$ cat src/rtl/cpu_bus_pkg.sv
// cpu_bus_pkg: shared bus width, arbiter state encoding, grant owners and abort read data.
package cpu_bus_pkg;
    localparam int BUS_W = 32;
    localparam logic [BUS_W-1:0] ERR_RDATA_DEF = 32'hDEAD_BEEF;
    typedef enum logic [1:0] {IDLE, IF_BUSY, MEM_BUSY} arb_state_e;
    typedef enum logic {GRANT_IF = 1'b0, GRANT_MEM = 1'b1} grant_e;
endpackage

$ cat src/rtl/arb_rr_pick.sv
// arb_rr_pick: combinational two-way round-robin chooser between IF and MEM.
// Ports: if_req, mem_req   - pending requests
//        last_grant        - owner of the previous grant (GRANT_IF / GRANT_MEM)
//        grant_valid       - at least one request is pending
//        grant_owner       - chosen requester; contested grants go opposite to last_grant
module arb_rr_pick
    import cpu_bus_pkg::*;
(
    input  logic if_req,
    input  logic mem_req,
    input  logic last_grant,
    output logic grant_valid,
    output logic grant_owner
);
    always_comb begin
        grant_valid = if_req | mem_req;
        grant_owner = (if_req && mem_req) ? ((last_grant == GRANT_IF) ? GRANT_MEM : GRANT_IF)
                                          : (mem_req ? GRANT_MEM : GRANT_IF);
    end
endmodule

$ cat src/rtl/mio_bus_arbiter.sv
// mio_bus_arbiter: shares the single MIO bus between the IF (fetch) and MEM (load/store) stages.
// Ports: clk, rst (async, active-high)
//        if_req/if_addr -> if_rdata/if_ready/if_stall            fetch requester
//        mem_req/mem_we/mem_addr/mem_wdata -> mem_rdata/mem_ready/mem_stall  load/store requester
//        bus_addr/bus_wdata/bus_we/bus_cpu_mio -> bus, bus_rdata/bus_ready <- bus
//        bus_err  sticky abort flag
// Macro ARB_TIMEOUT_EN builds the bus_ready timeout counter; without it BUSY waits forever.
module mio_bus_arbiter
    import cpu_bus_pkg::*;
#(
    parameter int               TIMEOUT_CYCLES = 255,
    parameter int               TIMEOUT_W      = 8,
    parameter logic [BUS_W-1:0] ERR_RDATA      = ERR_RDATA_DEF
) (
    input  logic             clk,
    input  logic             rst,
    input  logic             if_req,
    input  logic [BUS_W-1:0] if_addr,
    output logic [BUS_W-1:0] if_rdata,
    output logic             if_ready,
    output logic             if_stall,
    input  logic             mem_req,
    input  logic             mem_we,
    input  logic [BUS_W-1:0] mem_addr,
    input  logic [BUS_W-1:0] mem_wdata,
    output logic [BUS_W-1:0] mem_rdata,
    output logic             mem_ready,
    output logic             mem_stall,
    output logic [BUS_W-1:0] bus_addr,
    output logic [BUS_W-1:0] bus_wdata,
    output logic             bus_we,
    output logic             bus_cpu_mio,
    input  logic [BUS_W-1:0] bus_rdata,
    input  logic             bus_ready,
    output logic             bus_err
);
    arb_state_e       state_q, state_d;
    logic             last_grant_q, last_grant_d;
    logic [BUS_W-1:0] bus_addr_q, bus_addr_d, bus_wdata_q, bus_wdata_d;
    logic [BUS_W-1:0] if_rdata_q, if_rdata_d, mem_rdata_q, mem_rdata_d;
    logic             bus_we_q, bus_we_d, bus_cpu_mio_q, bus_cpu_mio_d;
    logic             if_ready_q, if_ready_d, mem_ready_q, mem_ready_d;
    logic             bus_err_q, bus_err_d;
    logic             grant_valid, grant_owner, abort, done;

    arb_rr_pick u_pick (
        .if_req      (if_req),
        .mem_req     (mem_req),
        .last_grant  (last_grant_q),
        .grant_valid (grant_valid),
        .grant_owner (grant_owner)
    );

`ifdef ARB_TIMEOUT_EN
    localparam logic [TIMEOUT_W-1:0] TMO_LAST = TIMEOUT_W'(TIMEOUT_CYCLES - 1);
    logic [TIMEOUT_W-1:0] tmo_q, tmo_d;
    // The limit is reached on the edge that would bump the count to TIMEOUT_CYCLES;
    // a bus_ready on that same cycle still completes normally.
    assign abort = (state_q != IDLE) && !bus_ready && (tmo_q == TMO_LAST);
    always_comb tmo_d = (state_q == IDLE) ? '0 : tmo_q + 1'b1;
    always_ff @(posedge clk or posedge rst) begin
        if (rst) tmo_q <= '0;
        else     tmo_q <= tmo_d;
    end
`else
    // Keeps the timeout parameters referenced when the counter is not built.
    logic unused_tmo_cfg;
    assign unused_tmo_cfg = TIMEOUT_CYCLES[0] ^ TIMEOUT_W[0];
    assign abort = 1'b0;
`endif

    assign done = (state_q != IDLE) && (bus_ready || abort);

    always_comb begin
        state_d       = state_q;
        last_grant_d  = last_grant_q;
        bus_addr_d    = bus_addr_q;
        bus_wdata_d   = bus_wdata_q;
        bus_we_d      = bus_we_q;
        bus_cpu_mio_d = bus_cpu_mio_q;
        if_rdata_d    = if_rdata_q;
        mem_rdata_d   = mem_rdata_q;
        if_ready_d    = 1'b0;
        mem_ready_d   = 1'b0;
        bus_err_d     = bus_err_q | abort;
        if (state_q == IDLE) begin
            if (grant_valid) begin
                state_d       = (grant_owner == GRANT_MEM) ? MEM_BUSY : IF_BUSY;
                last_grant_d  = grant_owner;
                bus_addr_d    = (grant_owner == GRANT_MEM) ? mem_addr : if_addr;
                bus_wdata_d   = (grant_owner == GRANT_MEM) ? mem_wdata : '0;
                bus_we_d      = (grant_owner == GRANT_MEM) && mem_we;
                bus_cpu_mio_d = 1'b1;
            end
        end else if (done) begin
            state_d       = IDLE;
            bus_cpu_mio_d = 1'b0;
            bus_we_d      = 1'b0;
            if (state_q == MEM_BUSY) begin
                mem_rdata_d = bus_ready ? bus_rdata : ERR_RDATA;
                mem_ready_d = 1'b1;
            end else begin
                if_rdata_d  = bus_ready ? bus_rdata : ERR_RDATA;
                if_ready_d  = 1'b1;
            end
        end
    end

    always_ff @(posedge clk or posedge rst) begin
        if (rst) begin
            state_q       <= IDLE;
            last_grant_q  <= GRANT_IF;
            bus_addr_q    <= '0;
            bus_wdata_q   <= '0;
            bus_we_q      <= 1'b0;
            bus_cpu_mio_q <= 1'b0;
            if_rdata_q    <= '0;
            mem_rdata_q   <= '0;
            if_ready_q    <= 1'b0;
            mem_ready_q   <= 1'b0;
            bus_err_q     <= 1'b0;
        end else begin
            state_q       <= state_d;
            last_grant_q  <= last_grant_d;
            bus_addr_q    <= bus_addr_d;
            bus_wdata_q   <= bus_wdata_d;
            bus_we_q      <= bus_we_d;
            bus_cpu_mio_q <= bus_cpu_mio_d;
            if_rdata_q    <= if_rdata_d;
            mem_rdata_q   <= mem_rdata_d;
            if_ready_q    <= if_ready_d;
            mem_ready_q   <= mem_ready_d;
            bus_err_q     <= bus_err_d;
        end
    end

    assign if_rdata    = if_rdata_q;
    assign if_ready    = if_ready_q;
    assign if_stall    = if_req & ~if_ready_q;
    assign mem_rdata   = mem_rdata_q;
    assign mem_ready   = mem_ready_q;
    assign mem_stall   = mem_req & ~mem_ready_q;
    assign bus_addr    = bus_addr_q;
    assign bus_wdata   = bus_wdata_q;
    assign bus_we      = bus_we_q;
    assign bus_cpu_mio = bus_cpu_mio_q;
    assign bus_err     = bus_err_q;
endmodule

$ cat config.mk
export PLATFORM = asap7
export DESIGN_NAME = mio_bus_arbiter
export DESIGN_NICKNAME = d
export VERILOG_FILES = /design/src/rtl/cpu_bus_pkg.sv /design/src/rtl/arb_rr_pick.sv /design/src/rtl/mio_bus_arbiter.sv
export SDC_FILE = /design/constraint.sdc
export NUM_CORES = 1
export LEC_CHECK = 0
export ABC_AREA = 0
export BUFFER_PORTS_ARGS = -buffer_cell BUFx2_ASAP7_75t_R
export CORE_AREA = 2 2 18.9 19.1
export CORNER = TC
export CTS_CLUSTER_DIAMETER = 50
export DETAILED_ROUTE_END_ITERATION = 8
export DIE_AREA = 0 0 20.9 21.1
export HOLD_SLACK_MARGIN = 10.0
export PLACE_DENSITY = 0.59
export SLEW_MARGIN = 20
export SYNTH_ARGS = -nofsm -noshare
export SYNTH_HDL_FRONTEND = slang
export SYNTH_SLANG_ARGS = --single-unit
$ cat constraint.sdc
# times in ps, capacitances in fF
create_clock -name clk -period 860 [get_ports clk]
set_clock_uncertainty 15 [all_clocks]
set_input_delay 43 -clock clk [delete_from_list [all_inputs] [get_ports clk]]
set_output_delay 43 -clock clk [all_outputs]
set_load 10 [all_outputs]
* Yosys cells after proc, flatten, opt, wreduce, memory -nomap -nowiden
Index checks and enable logic that the tools add are counted.
** Storage, ports and cells
- Bits in registers :: 135
- Bits of input ports :: 134
- Logic and storage cells :: 50
** Cells by class
- Equal/unequal tests :: 2
- Multiplexer cells :: 21
- Bitwise operators :: 7
- Reductions and logical operators :: 10
** Operators with widths (count)
- 2-to-1 mux 32 bit :: 3
- 2-to-1 mux 1 bit :: 14
- 2-to-1 mux 2 bit :: 4
- AND reduction 3 bit :: 2
- NOT 1 bit :: 4
- AND reduction 2 bit :: 2
- nonzero test 2 bit :: 2
- logical AND 1 bit :: 3
- AND 1 bit :: 2
- == test 2 bit, second input constant :: 1
- zero test 2 bit :: 1
- != test 2 bit, second input constant :: 1
- OR 1 bit :: 1

* Longest topological paths before layout
Gate-level depths: netlist of run 1.
- Word-level depth :: 5
- Depth in mapped cells :: 6
- Mapped depth without buffers :: 3

* By module
A second synthesis of run 1 with hierarchy kept.
** Second synthesis, totals
- Cells, all modules :: 663
- Area total of the unflattened synthesis :: 92.539 um2
** By module, submodules not included
- mio_bus_arbiter :: times used 1, cells each 660, area an instance 92.277 um2, seq. area each 51.176 um2
- arb_rr_pick :: times used 1, cells each 3, area an instance 0.262 um2, seq. area each 0.000 um2

* Worst setup path after synthesis of run 1
No wires, ideal clock.
- Path type :: reg-to-reg
- From :: reg state_q[1]
- To :: reg bus_wdata_q[0], in the netlist bus_wdata[0]
- Library setup time :: 23.4 ps
- Arrival :: 208.3 ps
- Slack :: 613.2 ps
- Cell stages (with the launch flop) :: 6
- Path buffers :: 2
- Path through :: DFFASRHQNx1 > NAND2x1 > AO21x2 > BUFx3 > BUFx2 > AO32x1
** Between the ends
- Cells in the longest elaborated chain, start to end :: 2
** RTL lines
- from (decl) :: line mio_bus_arbiter.sv:37 : arb_state_e state_q, state_d;
- from (signal assigned) :: line mio_bus_arbiter.sv:123 : state_q <= state_d;
- zero test 2 bit :: line mio_bus_arbiter.sv:86 : if (state_q == IDLE) begin
- AND reduction 2 bit (no source line)
- to (signal assigned) :: line mio_bus_arbiter.sv:126 : bus_wdata_q <= bus_wdata_d;
- to (decl) :: line mio_bus_arbiter.sv:39 : logic [BUS_W-1:0] bus_addr_q, bus_addr_d, bus_wdata_q, bus_wdata_d;
No other way between the ends.
A chain may end at the register's enable or synchronous reset.

* Worst setup path in the final report of run 1
- From :: reg state_q[0]
- To :: reg bus_addr_q[9], in the netlist bus_addr[9]
** Between the ends
- Cells in the longest elaborated chain, start to end :: 2
** RTL lines
- zero test 2 bit :: line mio_bus_arbiter.sv:86
- AND reduction 2 bit (no source line)
- to (signal assigned) :: line mio_bus_arbiter.sv:125 : bus_addr_q <= bus_addr_d;
- to (decl) :: line mio_bus_arbiter.sv:39
No other way between the ends.

==> summary.txt, run 1 <==
STA
  • Fin crit share: between 40% and 50%
  • Slew @ Worst Pin: roughly 240 ps
  • Slew Viols, Final: 0
  • Fin. Hold Viols: 0
  • RSZ-0062 raised after global routing: no
  • Final setup viols: 0
  • Max Clk Rate: ~2500 MHz
  • Hold slack: 14.5 ps
  • Tmin final: just over 400 ps
  • Slew margin rel.: 25.8%
  • Setup Total Neg Slack: 0 ps

Synth
  • Number of synthesized register bits: 135
  • Most common flop cell mapped by yosys: DFFASRHQNx1
  • Seq/Total Area, Yosys: about three fifths
  • Synth Cell Area: 83.9 sq um
  • Ys async rst share: 100%
  • Post-synthesis cell count: 531
  • Synth cell types: 21
  • Top-area cell type share of the netlist area: 61.0%
  • Synthesized area per cell: 0.158 sq um
  • Area leader, netlist: DFFASRHQNx1
  • Yosys warns: 1
  • Area contributors post-synth: DFFASRHQNx1 61%, INVx1 7.4%, AO21x1 7.0%
  • Most common cell in the netlist: INVx1
  • Post-synth top cells: 141 x INVx1, 135 x DFFASRHQNx1, 67 x AO21x1, 33 x AO32x1, 33 x BUFx2

Clocking
  • Worst-path clk slew: 16 ps
  • H-tree levels: 4
  • Root buffer cell: BUFx4
  • CTS tree: done
  • CTS sink count: 135
  • Num CTS Buffers: 17
  • CTS Buffer Depth: 2
  • Post-CTS Resized: 0
  • Clock latency on the worst-skew pair: 83 ps

Worst setup path
  • Worst Setup End Kind: register
  • Startpoint Class: register
  • Critical path buffer and inverter count: 2
  • Reg-to-Reg Start: state_q[0]
  • Worst Path Arrival: 451 ps
  • Worst r2r path cells: 5
  • CP peak stage delay: 110 ps
  • R2R setup slack: 458 ps
  • CP top delay family: compound AO/OA/AOI/OAI gates
  • Critical path fanouts, max: 67
  • Worst-path cell chain: BUFx3, NAND2x1, AO21x2, AO222x2, BUFx2
  • Worst R2R End: bus_addr[9]
  • Worst path slowest cell: AO21x2
  • Crit path kind: reg2reg
  • Critical Path RT: 908 ps

GRT
  • First-pass GRT wire length: 4170 um
  • Gr usage total: 7.47%
  • Total global routing overflow: 0
  • Largest net degree at the start of global routing: 76
  • Vias in the first global route: approximately 7100

Detailed routing
  • M4 routed WL: 487 um
  • TritonRoute pass-1 iters: 4
  • Routed Antenna Nets: 0
  • Remaining DRCs: 0
  • Wire length on M3: 1320 um
  • Starting DRC count in detailed routing: approximately 220
  • WL/cell: 2.13 um
  • Vias: 8607
  • Wl on M2: 1070 um
  • Vias per std cell: 6.09
  • Routed WL: 3000 um

Outcome
  • Outcome: complete, no violations

Die
  • Initial core utilization: 29.7%
  • Ports: 269
  • Core footprint: 282 sq um
  • Die Wd: roughly 21 um
  • Die H: 21.1 um
  • Core Rows: 62
  • Die footprint: between 400 and 500 sq um

Place
  • Placed cell count: about 1000
  • Buffers on Ports: roughly 270
  • Hpwl dp: 1940 um
  • GPL Wtd Cong: between 0.5 and 0.6

Cells and area
  • Area growth from synthesis to final layout: 68.3%
  • Final std cells w/o fill: 1413
  • Final core occ: between 50% and 60%
  • FF/Latch Area: 51.2 sq um
  • Ant. Diodes: 0
  • Multi-input gate area: 22.6 sq um
  • Share of cells above drive strength 1: 55.0%
  • Filler cells: 1365
  • Nets@finish: 1410

Power and ir drop
  • Leakage power: 98.7 nW
  • Total Power: 1.30 mW
  • PwrDens: 9220 mW/mm^2
  • VDD IR max: between 2000 and 3000 uV

Min path
  • Worst hold path class: in2async

Job
  • Total of max-cap violations: 0
-- state kept, by name (all words and copies together) (netlist names) --
signal and flops:
last_grant_q 1, mem_rdata 32, bus_we 1, if_ready 1
mem_ready 1, state_q 2, bus_cpu_mio 1, bus_wdata 32
if_rdata 32, bus_addr 32
-- power by group --
part	total (mW)	internal (mW)	leakage [nW]	switching [mW]
clock	0.179	0.0950	6.84	0.0835
sequential	0.332	0.304	22.5	0.0277
combinational	0.791	0.255	69.4	0.535
total	1.30	0.655	98.7	0.647
-- layout by cell type (no fill, tap or decap) --
cell,synthesis,layout
BUFx2,33,630
INVx1,141,140
DFFASRHQNx1,135,135
TIEHIx1,1,135
AO21x1,67,67
AO32x1,33,33
AO222x2,32,32
AND4x1,32,32
AND3x1,32,32
BUFx10,0,17
INVx3,0,5
INVx5,0,5
BUFx6f,6,4
BUFx3,5,4
NAND2x1,3,3
OA211x2,2,2
AND2x2,2,2
INVx4,0,2
INVx6,0,2
AND2x4,1,1
OA21x2,1,1
AO21x2,1,1
AOI22x1,1,1
OR3x1,1,1
TIELOx1,1,1
BUFx4,0,1
-- routing by layer --
metal / global-route usage [%] / vias up / part of all wire (%)
M4: 4.45 / 129 / 16
M3: 13.0 / 745 / 44
M2: 17.1 / 4558 / 36
M6: 0 / 2 / 0
M1: - / 3169 / -
M5: 2.47 / 4 / 4.1
M7: 0 / - / 0
-- logic make-up (layout without fill, tap and decap cells) --
family | count (synthesis) | after routing | share of synthesized area (%)
AOI/OAI and AO/OA | 137 | 137 | 18.9
buffers and inverters | 186 | 810 | 11.9
DFF | 135 | 135 | 61.0
other | 2 | 136 | 0.104
and+or+nand+nor | 71 | 71 | 8.03
-- worst reg2reg max path, stage by stage (launching register included) --
cell	delay, ps
DFFASRHQNx1	61
BUFx3	44
NAND2x1	60
AO21x2	110
AO222x2	74
BUFx2	19
-- per-stage QoR --
stage                     area [sq um]  worst slack, ps
after floorplan                   89.8              438
after global placement             109              476
after detailed placement           110              478
after CTS                          130              475
after global routing               141              446
final                              141              458
-- timing repair --
action                                 4_1_cts  5_1_grt
endpoints found under the hold margin      203      162
hold buffers                               213      149
setup buffers                                0        0
-- final cells by class --
cell class	count	share of cell area, %
inverters	141	4.40
repair buffers	637	33.1
clock inverters	13	0.847
well taps	124	2.56
flip-flops and latches	135	36.2
multi-input cells	208	16.0
clock buffers	19	2.58
tie cells	136	4.21
-- worst max-delay path by stage --
| stage | start | end | depth (start not counted) |
|---|---|---|---|
| floorplan | rst | bus_addr[0] | 1 |
| global placement | bus_ready | mem_rdata[9] | 5 |
| finish | state_q[0] | bus_addr[9] | 5 |
| global route | state_q[0] | bus_addr[9] | 5 |
| detailed placement | bus_ready | mem_rdata[3] | 5 |
| CTS | state_q[0] | bus_wdata[19] | 5 |
No activity file was read; power rests on OpenSTA's default activity.
==> inputs of run 2 (changes only) <==
Settings changed: PLACE_DENSITY 0.59 to 0.61.
Clock period 860 ps to 360 ps, I/O delays scaled along.
==> run 2 against run 1 <==
Compared with the run above:
- the run now ends with hold timing unresolved
- register-to-register slack got worse by 420 ps
- clock power grew to 2.6 times the previous value
- sequential power is 140% higher
- combinational power rose to 2.5 times the previous value
==> summary.txt, run 2 (synthesized netlist as in run 1, its figures left out) <==
Worst setup path
  • Worst R2R End: bus_addr[9]
  • Crit path depth: 4
  • CP top delay family: compound AO/OA/AOI/OAI gates
  • Critical path fanouts, max: 35
  • Crit path kind: reg2reg
  • Critical Path RT: 421 ps
  • Startpoint Class: register
  • Worst-path cell chain: AND2x4, OA211x2, AO222x2, BUFx2
  • Worst r2r path cells: 4
  • Worst path slowest cell: OA211x2
  • Worst Path Arrival: 387 ps
  • Critical path buffer and inverter count: 1
  • CP peak stage delay: between 90 and 100 ps
  • Reg-to-Reg Start: state_q[0]
  • R2R setup slack: around 34 ps
  • Worst Setup End Kind: register

GRT
  • Total global routing overflow: 0
  • First-pass GRT wire length: 4230 um
  • Largest net degree at the start of global routing: 56
  • Vias in the first global route: 7349
  • Gr usage total: 7.63%

Clocking
  • CTS tree: done
  • CTS sink count: 135
  • Root buffer cell: BUFx4
  • Setup bufs post-CTS: 0
  • Worst-path clk slew: 16 ps
  • Hold buffers post-CTS: 212
  • CTS Buffer Depth: 2
  • Num CTS Buffers: 17
  • Clock latency on the worst-skew pair: ~84 ps
  • H-tree levels: 4

STA
  • Hold slack: -10.9 ps
  • Slew @ Worst Pin: 130 ps
  • Slew margin rel.: between 50% and 60%
  • RSZ-0062 raised after global routing: no
  • Tmin final: 326 ps
  • Final setup viols: 0
  • Slew Viols, Final: 0
  • Fin crit share: 90.5%
  • Fin. Hold Viols: 67
  • Max Clk Rate: 3070 MHz
  • Setup Total Neg Slack: 0 ps

Die
  • Core Rows: 62
  • Initial core utilization: slightly below 30%
  • Die footprint: 441 sq um
  • Die H: 21.1 um
  • Ports: roughly 270
  • Core footprint: 282 sq um
  • Die Wd: 20.9 um

Detailed routing
  • Routed WL: about 3200 um
  • TritonRoute pass-1 iters: 4
  • Starting DRC count in detailed routing: 300
  • Routed Antenna Nets: 0
  • Vias: 9329
  • Vias per std cell: 6.13
  • WL/cell: 2.11 um
  • Remaining DRCs: 0

Min path
  • Sink of the worst hold path: mem_rdata[22]
  • Worst hold start: bus_rdata[22]
  • Hold depth: 5
  • Worst hold path class: in2reg

Cells and area
  • Area growth from synthesis to final layout: 78.4%
  • Ant. Diodes: 0
  • Share of cells above drive strength 1: between 50% and 60%
  • Post-route cell area: 150 sq um
  • Nets@finish: 1519
  • Most frequent cells in the layout: 733 x BUFx2, 140 x INVx1, 135 x DFFASRHQNx1, 135 x TIEHIx1, 67 x AO21x1
  • Final core occ: 53.1%
  • Most common cell after layout, fill and taps aside: BUFx2

Power and ir drop
  • Leakage power: around 110 nW
  • PwrDens: 21600 mW/mm^2
  • VDD IR max: 6750 uV

Outcome
  • Outcome: finished, violations left
  • Failing checks: hold timing

Place
  • Hpwl dp: between 1500 and 2000 um
  • Placed Area: 110 sq um
  • GPL Wtd Cong: 0.552
  • Buffers on Ports: 267

Job
  • Total of max-cap violations: 0
[run 2: routing by layer]
layer	vias to the layer above	global-route usage (%)	routed length (um)
M1	3387	-	-
M2	4960	16.4	1070
M3	834	13.8	1490
M4	146	4.85	487
M5	2	2.71	149
M6	0	0	0
M7	-	0	0
[run 2: per-stage QoR]
step | cells | total power [mW] | setup WS (ps)
2_1_floorplan | 665 | 2.16 | 113
3_3_place_gp | 1023 | 2.48 | 63.1
3_5_place_dp | 1023 | 2.49 | 60.4
4_1_cts | 1267 | 3.06 | 53.0
5_1_grt | 1522 | 3.33 | 19.4
6_report | 1522 | 3.24 | 34.2
[run 2: layout make-up]
type,instances,area (sq um)
repair buffers,746,54.8
fillers,1317,132
inverters,141,6.21
clock buffers,21,4.18
well taps,124,3.62
flip-flops and latches,135,51.2
tie cells,136,5.95
clock inverters,11,1.05
multi-input cells,208,22.6
[run 2: tightest hold or removal path: stages]
cell,delay [ps]
BUFx2,15
BUFx2,17
BUFx2,18
AND4x1,17
AO21x1,17
[run 2: where the power goes]
group          switching, mW  internal [mW]
sequential            0.0690          0.727
clock                  0.201          0.257
combinational           1.31          0.674
total                   1.58           1.66
[run 2: how the worst max path moves through the flow]
stage,endpoint,start,slack [ps]
2_1_floorplan,bus_wdata[0],state_q[1],113
3_3_place_gp,bus_addr[9],state_q[1],63
3_5_place_dp,bus_addr[9],state_q[0],60
4_1_cts,bus_we,state_q[0],53
5_1_grt,bus_addr[10],state_q[0],19
6_report,bus_addr[9],state_q[0],34
